==> src/rtl/mem_wb_elastic_reg.sv <==
// rtl/mem_wb_elastic_reg.sv - elastic MEM->WB pipeline register with 2-entry skid buffer
//
// Purpose:
//   Sits between the MEM stage and the register-file write port. It holds up to
//   two instructions (main + skid) under valid/ready flow control. It merges the
//   load/ALU result path and the link-address path into one writeback port, and
//   counts retired instructions.
//
// Ports:
//   clk, rst        clock, synchronous active-high reset
//   flush           drop every held and incoming entry this cycle
//   MEM_*           upstream handshake (MEM_valid/MEM_ready) and payload
//   WB_*            downstream handshake (WB_valid/WB_ready) and selected payload
//   WB_retired      number of completed WB handshakes, wraps modulo 2^CNT_W
module mem_wb_elastic_reg #(
    parameter int XLEN    = 32,
    parameter int RADDR_W = 5,
    parameter int CNT_W   = 32
) (
    input  logic               clk,
    input  logic               rst,
    input  logic               flush,
    input  logic               MEM_valid,
    output logic               MEM_ready,
    input  logic [XLEN-1:0]    MEM_data_mem,
    input  logic [RADDR_W-1:0] MEM_rd,
    input  logic               MEM_we,
    input  logic [XLEN-1:0]    MEM_link_addr,
    input  logic               MEM_link_we,
    output logic               WB_valid,
    input  logic               WB_ready,
    output logic [XLEN-1:0]    WB_wdata,
    output logic [RADDR_W-1:0] WB_rd,
    output logic               WB_we,
    output logic               WB_is_link,
    output logic [CNT_W-1:0]   WB_retired
);

    // Encoding is {main valid, skid valid}, so the state bits double as the
    // occupancy flags.
    typedef enum logic [1:0] {
        EMPTY = 2'b00,
        ONE   = 2'b10,
        FULL  = 2'b11
    } state_t;

    state_t state_q, state_d;

    logic [XLEN-1:0]    main_wdata_q, skid_wdata_q;
    logic [RADDR_W-1:0] main_rd_q,    skid_rd_q;
    logic               main_we_q,    skid_we_q;
    logic               main_link_q,  skid_link_q;
    logic [CNT_W-1:0]   retired_q;

    logic acc, con;
    logic load_main_in, load_main_skid, load_skid;

    // Payload as it would be captured this cycle. Writes to x0 are suppressed
    // but the link tag is preserved.
    logic [XLEN-1:0] cap_wdata;
    logic            cap_we;

    assign cap_wdata = MEM_link_we ? MEM_link_addr : MEM_data_mem;
    assign cap_we    = (MEM_link_we | MEM_we) & (MEM_rd != '0);

    // MEM_ready comes straight off the skid-valid flop. It has no path from
    // WB_ready. It is held low while reset is asserted.
    assign MEM_ready = ~state_q[0] & ~rst;
    assign WB_valid  = state_q[1];
    assign acc       = MEM_valid & MEM_ready;
    assign con       = WB_valid & WB_ready;

    always_comb begin
        state_d        = state_q;
        load_main_in   = 1'b0;
        load_main_skid = 1'b0;
        load_skid      = 1'b0;
        unique case (state_q)
            EMPTY: begin
                if (acc) begin
                    state_d      = ONE;
                    load_main_in = 1'b1;
                end
            end
            ONE: begin
                if (acc && con) begin
                    load_main_in = 1'b1;
                end else if (acc) begin
                    state_d   = FULL;
                    load_skid = 1'b1;
                end else if (con) begin
                    state_d = EMPTY;
                end
            end
            FULL: begin
                if (con) begin
                    state_d        = ONE;
                    load_main_skid = 1'b1;
                end
            end
            default: state_d = EMPTY;
        endcase
        // Flush discards everything, including an entry accepted this cycle.
        // A consume in the same cycle still retires.
        if (flush) begin
            state_d        = EMPTY;
            load_main_in   = 1'b0;
            load_main_skid = 1'b0;
            load_skid      = 1'b0;
        end
    end

    always_ff @(posedge clk) begin
        if (rst) begin
            state_q      <= EMPTY;
            main_wdata_q <= '0;
            main_rd_q    <= '0;
            main_we_q    <= 1'b0;
            main_link_q  <= 1'b0;
            skid_wdata_q <= '0;
            skid_rd_q    <= '0;
            skid_we_q    <= 1'b0;
            skid_link_q  <= 1'b0;
            retired_q    <= '0;
        end else begin
            state_q <= state_d;
            if (con) begin
                retired_q <= retired_q + CNT_W'(1);
            end
            if (load_main_in) begin
                main_wdata_q <= cap_wdata;
                main_rd_q    <= MEM_rd;
                main_we_q    <= cap_we;
                main_link_q  <= MEM_link_we;
            end else if (load_main_skid) begin
                main_wdata_q <= skid_wdata_q;
                main_rd_q    <= skid_rd_q;
                main_we_q    <= skid_we_q;
                main_link_q  <= skid_link_q;
            end
            if (load_skid) begin
                skid_wdata_q <= cap_wdata;
                skid_rd_q    <= MEM_rd;
                skid_we_q    <= cap_we;
                skid_link_q  <= MEM_link_we;
            end
        end
    end

    assign WB_wdata   = main_wdata_q;
    assign WB_rd      = main_rd_q;
    assign WB_we      = main_we_q & WB_valid;
    assign WB_is_link = main_link_q;
    assign WB_retired = retired_q;

endmodule

==> config.mk <==
export PLATFORM = ihp-sg13g2
export DESIGN_NAME = mem_wb_elastic_reg
export DESIGN_NICKNAME = d
export VERILOG_FILES = /design/src/rtl/mem_wb_elastic_reg.sv
export SDC_FILE = /design/constraint.sdc
export NUM_CORES = 1
export LEC_CHECK = 0
export BUFFER_PORTS_ARGS = -buffer_cell sg13g2_buf_2
export CORE_ASPECT_RATIO = 0.8
export CORE_MARGIN = 17
export CORE_UTILIZATION = 55
export DETAILED_ROUTE_END_ITERATION = 10
export PLACE_DENSITY = 0.85
export SETUP_SLACK_MARGIN = 0.15
export SKIP_CTS_REPAIR_TIMING = 1
export SLEW_MARGIN = 15
export SYNTH_ARGS = -nofsm -noshare
export SYNTH_HDL_FRONTEND = slang
export SYNTH_SLANG_ARGS = --single-unit
==> constraint.sdc <==
create_clock -name clk -period 3.3 [get_ports clk]
set_clock_uncertainty 0.05 [all_clocks]
set_input_delay 0.33 -clock clk [delete_from_list [all_inputs] [get_ports clk]]
set_output_delay 0.33 -clock clk [all_outputs]
set_load 0.1 [all_outputs]
======== Word level (Yosys, flattened, before mapping) ========
Index checks and enable logic that the tools add are counted.
storage, ports and cells
  flip-flop bits (word level) ............. 112
  input bits .............................. 76
  output and inout port bits .............. 73
  word-level logic and storage cells ...... 56
cells by class
  $add $sub $neg .......................... 1
  equal/unequal tests ..................... 6
  mux-type cells .......................... 25
  bitwise gates (word level) .............. 8
  reductions and logical operators ........ 6
operator list
  operator                                        number
  two-way mux 32 bit                              3
  adder 32 x 1 -> 32 bit (second input constant)  1
  two-way mux 1 bit                               13
  two-way mux 2 bit                               5
  two-way mux 5 bit                               2
  inequality test 2 bit (second input constant)   3
  one-hot mux 2 bit (3 select lines)              1
  bitwise AND 1 bit                               5
  nonzero test 5 bit                              1
  == test 2 bit (second input constant)           2
  AND reduction 4 bit                             1
  inequality test 3 bit (second input constant)   1
  logical NOT 2 bit                               1
  NOT 1 bit                                       2
  one-hot mux 1 bit (2 select lines)              1
  nonzero test 2 bit                              1
  OR reduction 2 bit                              1
  logical AND 1 bit                               1
  OR 1 bit                                        1

======== Depth between registers and ports, before layout ========
Gate-level depths: netlist of run 1.
  depth after elaboration ................. 8
  depth in mapped cells ................... 7
  mapped depth without buffers ............ 5

======== Worst setup path after synthesis of run 1 ========
OpenSTA, ideal clock, no wires.
  path kind ............................... reg-to-reg
  start point ............................. reg state_q[1]
  end point ............................... reg retired_q[31], in the netlist WB_retired[31]
  library setup time ...................... 0.122 ns
  arrival ................................. 1.553 ns
  data required time ...................... 3.128 ns
  setup slack ............................. 1.575 ns
  stages on the path, launching flop included .. 8
  path buffers ............................ 2
  period minus slack after synthesis ...... 1.725 ns
  cell sequence ........................... dfrbpq_1 > nand3_1 > nor4_2 > buf_8 > nand4_1 > buf_4 > nor3_2 > mux2_1
between the ends
  longest elaborated chain between the ends .. 1
RTL lines
  item                    RTL line  text
  start, declared         47        state_t state_q, state_d;
  start signal, assigned  126       state_q <= state_d;
  bitwise AND 1 bit       71        assign con = WB_valid & WB_ready;
  end signal, assigned    128       retired_q <= retired_q + CNT_W'(1);
  end, declared           53        logic [CNT_W-1:0] retired_q;
Every way passes these cells.
A chain may end at the register's enable or synchronous reset.

======== Final worst setup path of run 1 ========
  start point ............................. reg state_q[1]
  end point ............................... reg retired_q[30], in the netlist WB_retired[30]
The elaborated chain is that of the path after synthesis.

==> flow_summary.json, run 1 <==
{
  "status": "complete, but fails checks",
  "violations": "max-fanout violations",
  "routabilityCongestion": 0.549,
  "layout_worst_path_cycle_share_pct": 57.3,
  "cts_tree": "built",
  "peakVddDrop_v": 0.00328,
  "slowest_stage": "nand4_1",
  "layout.nets": 973,
  "num_antenna_cells": 0,
  "setup_viol": 0,
  "die_y_um": 157,
  "dp.cells": 878,
  "grt_pass1_vias": 5389,
  "wl_um": 22200,
  "port_buffers": 148,
  "critical_path.cell_chain": "nand3_1 > nor4_2 > nand4_1 > or4_1 > a21oi_2",
  "io_pins": 149,
  "grt_setup_unrepaired": "false",
  "hp-class": "input pin to flip-flop",
  "hold_violations": 0,
  "cp_max_fo": 8,
  "cp-end-kind": "flip-flop",
  "cp-startpoint": "state_q[1]$_SDFFE_PP0P_",
  "p_per_area_nw_per_um2": 243,
  "dieArea_sq_um": 29500,
  "cp.required_ns": 3.42,
  "die_w_um": 188,
  "path_buf_inv": 0,
  "core_area_sq_um": 18500,
  "insertion_delay_ns": 0.30,
  "h-tree-depth": 4,
  "syn_area_sq_um": 10400,
  "r2r_cells": 5,
  "ys_ff_latch": 112,
  "viasPerCell": 5.78,
  "grt_pass1_wl_um": 35500,
  "syn_inst": 607,
  "start_util_pct": 56.1,
  "setup_slack_ns": 1.41,
  "drt.antenna.violating_nets": 0,
  "fin_util_pct": 71.9,
  "grt_max_degree": 17,
  "synth.distinct_cells": 31,
  "drt-initial-drc-count": 351,
  "antenna_found_initial": 0,
  "ys_warn_count": 1,
  "wl_per_cell_um": 24.9,
  "route.detailed.drc": 0,
  "cap_violations": 0,
  "synth_ff_type": "dfrbpq_1",
  "fmax_ghz": 0.529,
  "path_depth": 5,
  "max_stage_delay_ns": 0.48,
  "avgSynthCellArea_sq_um": 17.1,
  "rr_startpoint": "state_q[1]$_SDFFE_PP0P_",
  "clockBufferDepth": 2,
  "cts_buffers": 17,
  "endpoint": "WB_retired[30]$_SDFFE_PP0P_",
  "row_count": 32,
  "relSlewSlack_pct": 82.8,
  "vias": 5174,
  "cp.arrival_ns": 2.01,
  "p_leak_uw": 0.406,
  "setup_tns_ns": 0,
  "grt_usage_pct": 10.3,
  "path_class": "flip-flop to flip-flop",
  "drive_above_1_share_pct": 19.2,
  "slew_viol_final": 0,
  "hold-worst-slack_ns": 0.145,
  "area_growth_syn_to_layout_pct": 28.1,
  "clock_sinks": 112,
  "yosysSeqAreaShare_pct": 52.8,
  "grt_overflow": 0,
  "clkTransAtPathRegs_ns": 0.03,
  "dp_hpwl_um": 17600,
  "tightest_slew_ns": 0.432,
  "root_buffer": "buf_8",
  "firstDrtPassIters": 5,
  "instances_no_fill": 895,
  "dp_slack_ns": 1.33,
  "min_period_ns": 1.89,
  "drv_fanout": 1,
  "r2r_end": "WB_retired[30]$_SDFFE_PP0P_",
  "cp_top_family": "simple AND/OR/NAND/NOR gates",
  "startpoint_type": "flip-flop",
  "regToRegSetupSlack_ns": 1.41,
  "nWellTaps": 0
}
power breakdown:
part           total [uW]  internal [uW]  switching (uW)
logic                 262           85.5             176
registers            1880           1870            9.99
clock network        1090            725             369
total                3240           2680             555
per-layer routing:
metal   part of all wire [%]  wire, um  vias to the layer above  track usage (%)
Metal1                     -         -                     2652                -
Metal2                    55     12300                     2322             28.5
Metal3                    39      8770                      193             14.4
Metal4                   5.0      1110                        7            0.284
Metal5                  0.17        38                        -                0
registers in the layout, indices dropped and copies added, names as in the netlist:
signal,flops
WB_is_link,1
WB_rd,5
WB_retired,32
WB_wdata,32
main_we_q,1
skid_link_q,1
skid_rd_q,5
skid_wdata_q,32
skid_we_q,1
state_q,2
cells in the final DEF, fill, tap and decap left out, types with 2 or more instances in the layout:
cell      instances
buf_16           16
inv_1             7
nor3_2            2
nor4_2            2
tiehi           112
or3_1             2
o21ai_1           3
nor2_1          137
nor2b_1          40
buf_2           148
nand4_1          12
a221oi_1         38
dfrbpq_1        112
xor2_1           21
a21oi_1          10
buf_1            61
nor4_1            3
and2_1            6
xnor2_1           7
nor3_1           73
nand3_1          11
mux2_1           35
nand2b_1          2
nand2_1          28
worst min-delay path by stage:
stage	cells after the start	slack, ns	to	start
floorplan	2	0.23	skid_rd_q[3]$_SDFFE_PP0P_	skid_rd_q[3]$_SDFFE_PP0P_
global placement	2	0.24	skid_rd_q[2]$_SDFFE_PP0P_	skid_rd_q[2]$_SDFFE_PP0P_
detailed placement	2	0.25	skid_rd_q[3]$_SDFFE_PP0P_	skid_rd_q[3]$_SDFFE_PP0P_
CTS	2	0.12	state_q[1]$_SDFFE_PP0P_	flush
global route	2	0.11	state_q[1]$_SDFFE_PP0P_	flush
finish	2	0.14	state_q[1]$_SDFFE_PP0P_	flush
synth_stat cells, types with 4 or more instances:
master    instances  area, sq um
xor2_1           21          305
nand2_1          28          203
nor3_1           73          662
mux2_1           35          635
dfrbpq_1        112         5490
xnor2_1           7          102
nand4_1          12          131
inv_1             7         38.1
a21oi_1          10         90.7
nand3_1          11         99.8
nor2_1          137          994
nor2b_1          40          363
buf_2             9         81.6
a221oi_1         38          552
buf_1            35          254
and2_1            6         54.4
buf_4             4         58.1
cell type report:
type | instances | area (sq um)
clock buffers | 17 | 749
fillers | 839 | 5200
inverters | 7 | 38.1
multi-input cells | 438 | 4450
flip-flops and latches | 112 | 5490
tie cells | 112 | 813
repair buffers | 209 | 1790
stage by stage:
stage | instance area [sq um] | power [uW]
after CTS | 13300 | 3250
after global placement | 12600 | 2150
after global routing | 13300 | 3320
after detailed placement | 12600 | 2160
final | 13300 | 3240
after floorplan | 11200 | 2080
logic make-up after synthesis:
logic type | count (synthesis) | synth area share [%]
other cells | 1 | 0.0698
compound gates | 53 | 6.68
buf+inv | 56 | 4.38
xor+xnor | 28 | 3.91
flops | 112 | 52.8
simple gates | 322 | 26.1
mux | 35 | 6.11
Note: power is estimated with default switching activity, not from simulation.
==> run 2: changes to the inputs <==
--- a/config.mk
+++ b/config.mk
@@ -5,12 +5,13 @@
 export SDC_FILE = /design/constraint.sdc
 export NUM_CORES = 1
 export LEC_CHECK = 0
+export ABC_AREA = 1
 export BUFFER_PORTS_ARGS = -buffer_cell sg13g2_buf_2
 export CORE_ASPECT_RATIO = 0.8
 export CORE_MARGIN = 17
-export CORE_UTILIZATION = 55
+export CORE_UTILIZATION = 54
 export DETAILED_ROUTE_END_ITERATION = 10
-export PLACE_DENSITY = 0.85
+export PLACE_DENSITY = 0.84
 export SETUP_SLACK_MARGIN = 0.15
 export SKIP_CTS_REPAIR_TIMING = 1
 export SLEW_MARGIN = 15
==> constraint.sdc (replaced) <==
create_clock -name clk -period 1.95 [get_ports clk]
set_clock_uncertainty 0.05 [all_clocks]
set_input_delay 0.195 -clock clk [delete_from_list [all_inputs] [get_ports clk]]
set_output_delay 0.195 -clock clk [all_outputs]
set_load 0.1 [all_outputs]
==> run 2 against run 1 <==
The flow still finishes with violations (max-fanout violations). Register-to-register slack worse by 1.4 ns. Synthesized cell count up 6.1%. Clock-buffer cell count up 15. Global-route usage down 0.30 points. Core utilization up 4.5 points. Non-clock buffer count up 47. Combinational power up 43%. Design area up 1.3%. Clock power up 81%. Worst hold slack worse by 0.11 ns. Wire length up 1.9%. Critical endpoint is now WB_retired[27]$_SDFFE_PP0P_. Largest power group unchanged.
==> flow_summary.json, run 2 <==
{
  "syn_area_sq_um": 9900,
  "drive_above_1_share_pct": 20.1,
  "top_layer": "Metal4",
  "startpoint_type": "flip-flop",
  "metal3_length_um": 9020,
  "cpMostUsedCell": "nor3_2",
  "drv_fanout": 1,
  "peakVddDrop_v": 0.00380,
  "min_period_ns": 1.94,
  "clkTransAtPathRegs_ns": 0.03,
  "io_pins": 149,
  "dp.cells": 930,
  "synth_top_cell_by_area": "dfrbpq_1",
  "antenna_found_initial": 0,
  "clock_sinks": 112,
  "cap_violations": 0,
  "dp_slack_ns": 0.0495,
  "synthTopCellsByArea": "dfrbpq_1, nor2_1, a21oi_1",
  "wl_per_cell_um": 22.6,
  "yosysSeqAreaShare_pct": 55.4,
  "cp.required_ns": 2.07,
  "insertion_delay_ns": 0.30,
  "wl_metal2_um": 12800,
  "avgSynthCellArea_sq_um": 15.4,
  "tightest_slew_ns": 0.279,
  "final_area_sq_um": 13500,
  "critical_path.cell_chain": "nand2_2 > nor2_2 > nand2_2 > nor3_2 > nand4_1 > nor3_2 > nand2_2 > nor2b_2 > nand3_1 > nor3_2 > buf_2 > nor2_1 > nor3_2",
  "area_growth_syn_to_layout_pct": 36.2,
  "viasPerCell": 5.38,
  "drt.antenna.violating_nets": 0,
  "synth_ff_type": "dfrbpq_1",
  "syn_inst": 644,
  "cts_buffers": 17,
  "hold_violations": 0,
  "multi_input_area_sq_um": 3800,
  "regArea_sq_um": 5500,
  "clockBufferDepth": 2,
  "nWellTaps": 0,
  "row_count": 31,
  "metal4WireLength_um": 888,
  "grt_usage_pct": 9.99,
  "path_buf_inv": 1,
  "fmax_ghz": 0.514,
  "root_buffer": "buf_8",
  "instances_no_fill": 1004,
  "firstDrtPassIters": 4,
  "grt_setup_unrepaired": "true",
  "vias": 5402,
  "setup_slack_ns": 0.00574,
  "h-tree-depth": 4,
  "grt_overflow": 0,
  "cp-end-kind": "flip-flop",
  "num_antenna_cells": 0,
  "synth_top_area_share_pct": 55.4,
  "cp_top_family": "simple AND/OR/NAND/NOR gates",
  "power_uw": 5510,
  "cp_max_fo": 4,
  "wl_um": 22700,
  "cts_tree": "built",
  "drt-initial-drc-count": 294,
  "hold-worst-slack_ns": 0.0381,
  "placed_area_sq_um": 12300,
  "routabilityCongestion": 0.511,
  "p_per_area_nw_per_um2": 409,
  "core_area_sq_um": 17700,
  "layout_worst_path_cycle_share_pct": 99.7,
  "ys_ff_latch": 112,
  "grt_pass1_wl_um": 33600,
  "ys_warn_count": 1,
  "grt_pass1_vias": 5198,
  "die_w_um": 185,
  "slowest_stage": "dfrbpq_2",
  "grt_max_degree": 17,
  "hp-class": "input pin to flip-flop",
  "port_buffers": 148,
  "relSlewSlack_pct": 88.9,
  "path_class": "flip-flop to flip-flop",
  "ys_top_cells_by_count": "nor2_1, dfrbpq_1, inv_1",
  "die_y_um": 155,
  "slew_viol_final": 0,
  "p_leak_uw": 0.349,
  "route.detailed.drc": 0,
  "nFillCells": 762,
  "setup_viol": 0,
  "final_common_cell": "buf_2",
  "start_util_pct": 56.1,
  "max_stage_delay_ns": 0.20,
  "synth.distinct_cells": 23,
  "layout.nets": 1067,
  "cp.arrival_ns": 2.06,
  "violations": "max-fanout violations",
  "yosysMostFrequentCell": "nor2_1",
  "dieArea_sq_um": 28800,
  "layout_common_cells": "buf_2, nor2_1, buf_1",
  "dp_hpwl_um": 17100,
  "status": "complete, but fails checks"
}
## run 2: worst reg2reg max path, stage by stage (launching register included)
cell and delay (ns):
dfrbpq_2 0.20, nand2_2 0.06, nor2_2 0.10, nand2_2 0.08, nor3_2 0.14, nand4_1 0.20
nor3_2 0.18, nand2_2 0.11, nor2b_2 0.08, nand3_1 0.17, nor3_2 0.19, buf_2 0.14
nor2_1 0.05, nor3_2 0.07
## run 2: stage by stage
step	TNS, ns	utilization, %
2_1_floorplan	0	-
3_3_place_gp	0	69.5
3_5_place_dp	0	69.5
4_1_cts	0	74.4
5_1_grt	-0.441	76.4
6_report	0	76.4
## run 2: worst paths after layout
path	to	cells past startpoint	startpoint	slack [ns]
setup / recovery	WB_retired[27]$_SDFFE_PP0P_	13	WB_retired[0]$_SDFFE_PP0P_	0.006
hold reg to reg	skid_wdata_q[25]$_SDFFE_PP0P_	2	skid_wdata_q[25]$_SDFFE_PP0P_	0.24
setup reg to reg	WB_retired[27]$_SDFFE_PP0P_	13	WB_retired[0]$_SDFFE_PP0P_	0.006
hold / removal	skid_rd_q[2]$_SDFFE_PP0P_	3	MEM_rd[2]	0.04
## run 2: cell type report
class,instances,area share [%]
multi-input combinational,422,28.1
tie,112,6.02
clock buffer,32,6.36
inverter,70,2.84
timing repair buffer,256,15.9
sequential,112,40.8
## run 2: power breakdown
group	total, uW	internal (uW)	switching [uW]
clock	1970	1310	656
combinational	375	114	260
sequential	3170	3160	13.1
total	5510	4580	930
## run 2: cell families after synthesis
kind of cell,Yosys count,share of synthesized area (%)
flip-flops,112,55.4
AND/OR/NAND/NOR,279,23.0
other,1,0.0733
AO/OA/AOI/OAI,143,14.8
buffers and inverters,109,6.70
## run 2: per-layer routing
layer,global-route usage (%),vias to the layer above
Metal1,-,2820
Metal2,26.2,2400
Metal3,15.0,182
Metal4,0,0
Metal5,0,-
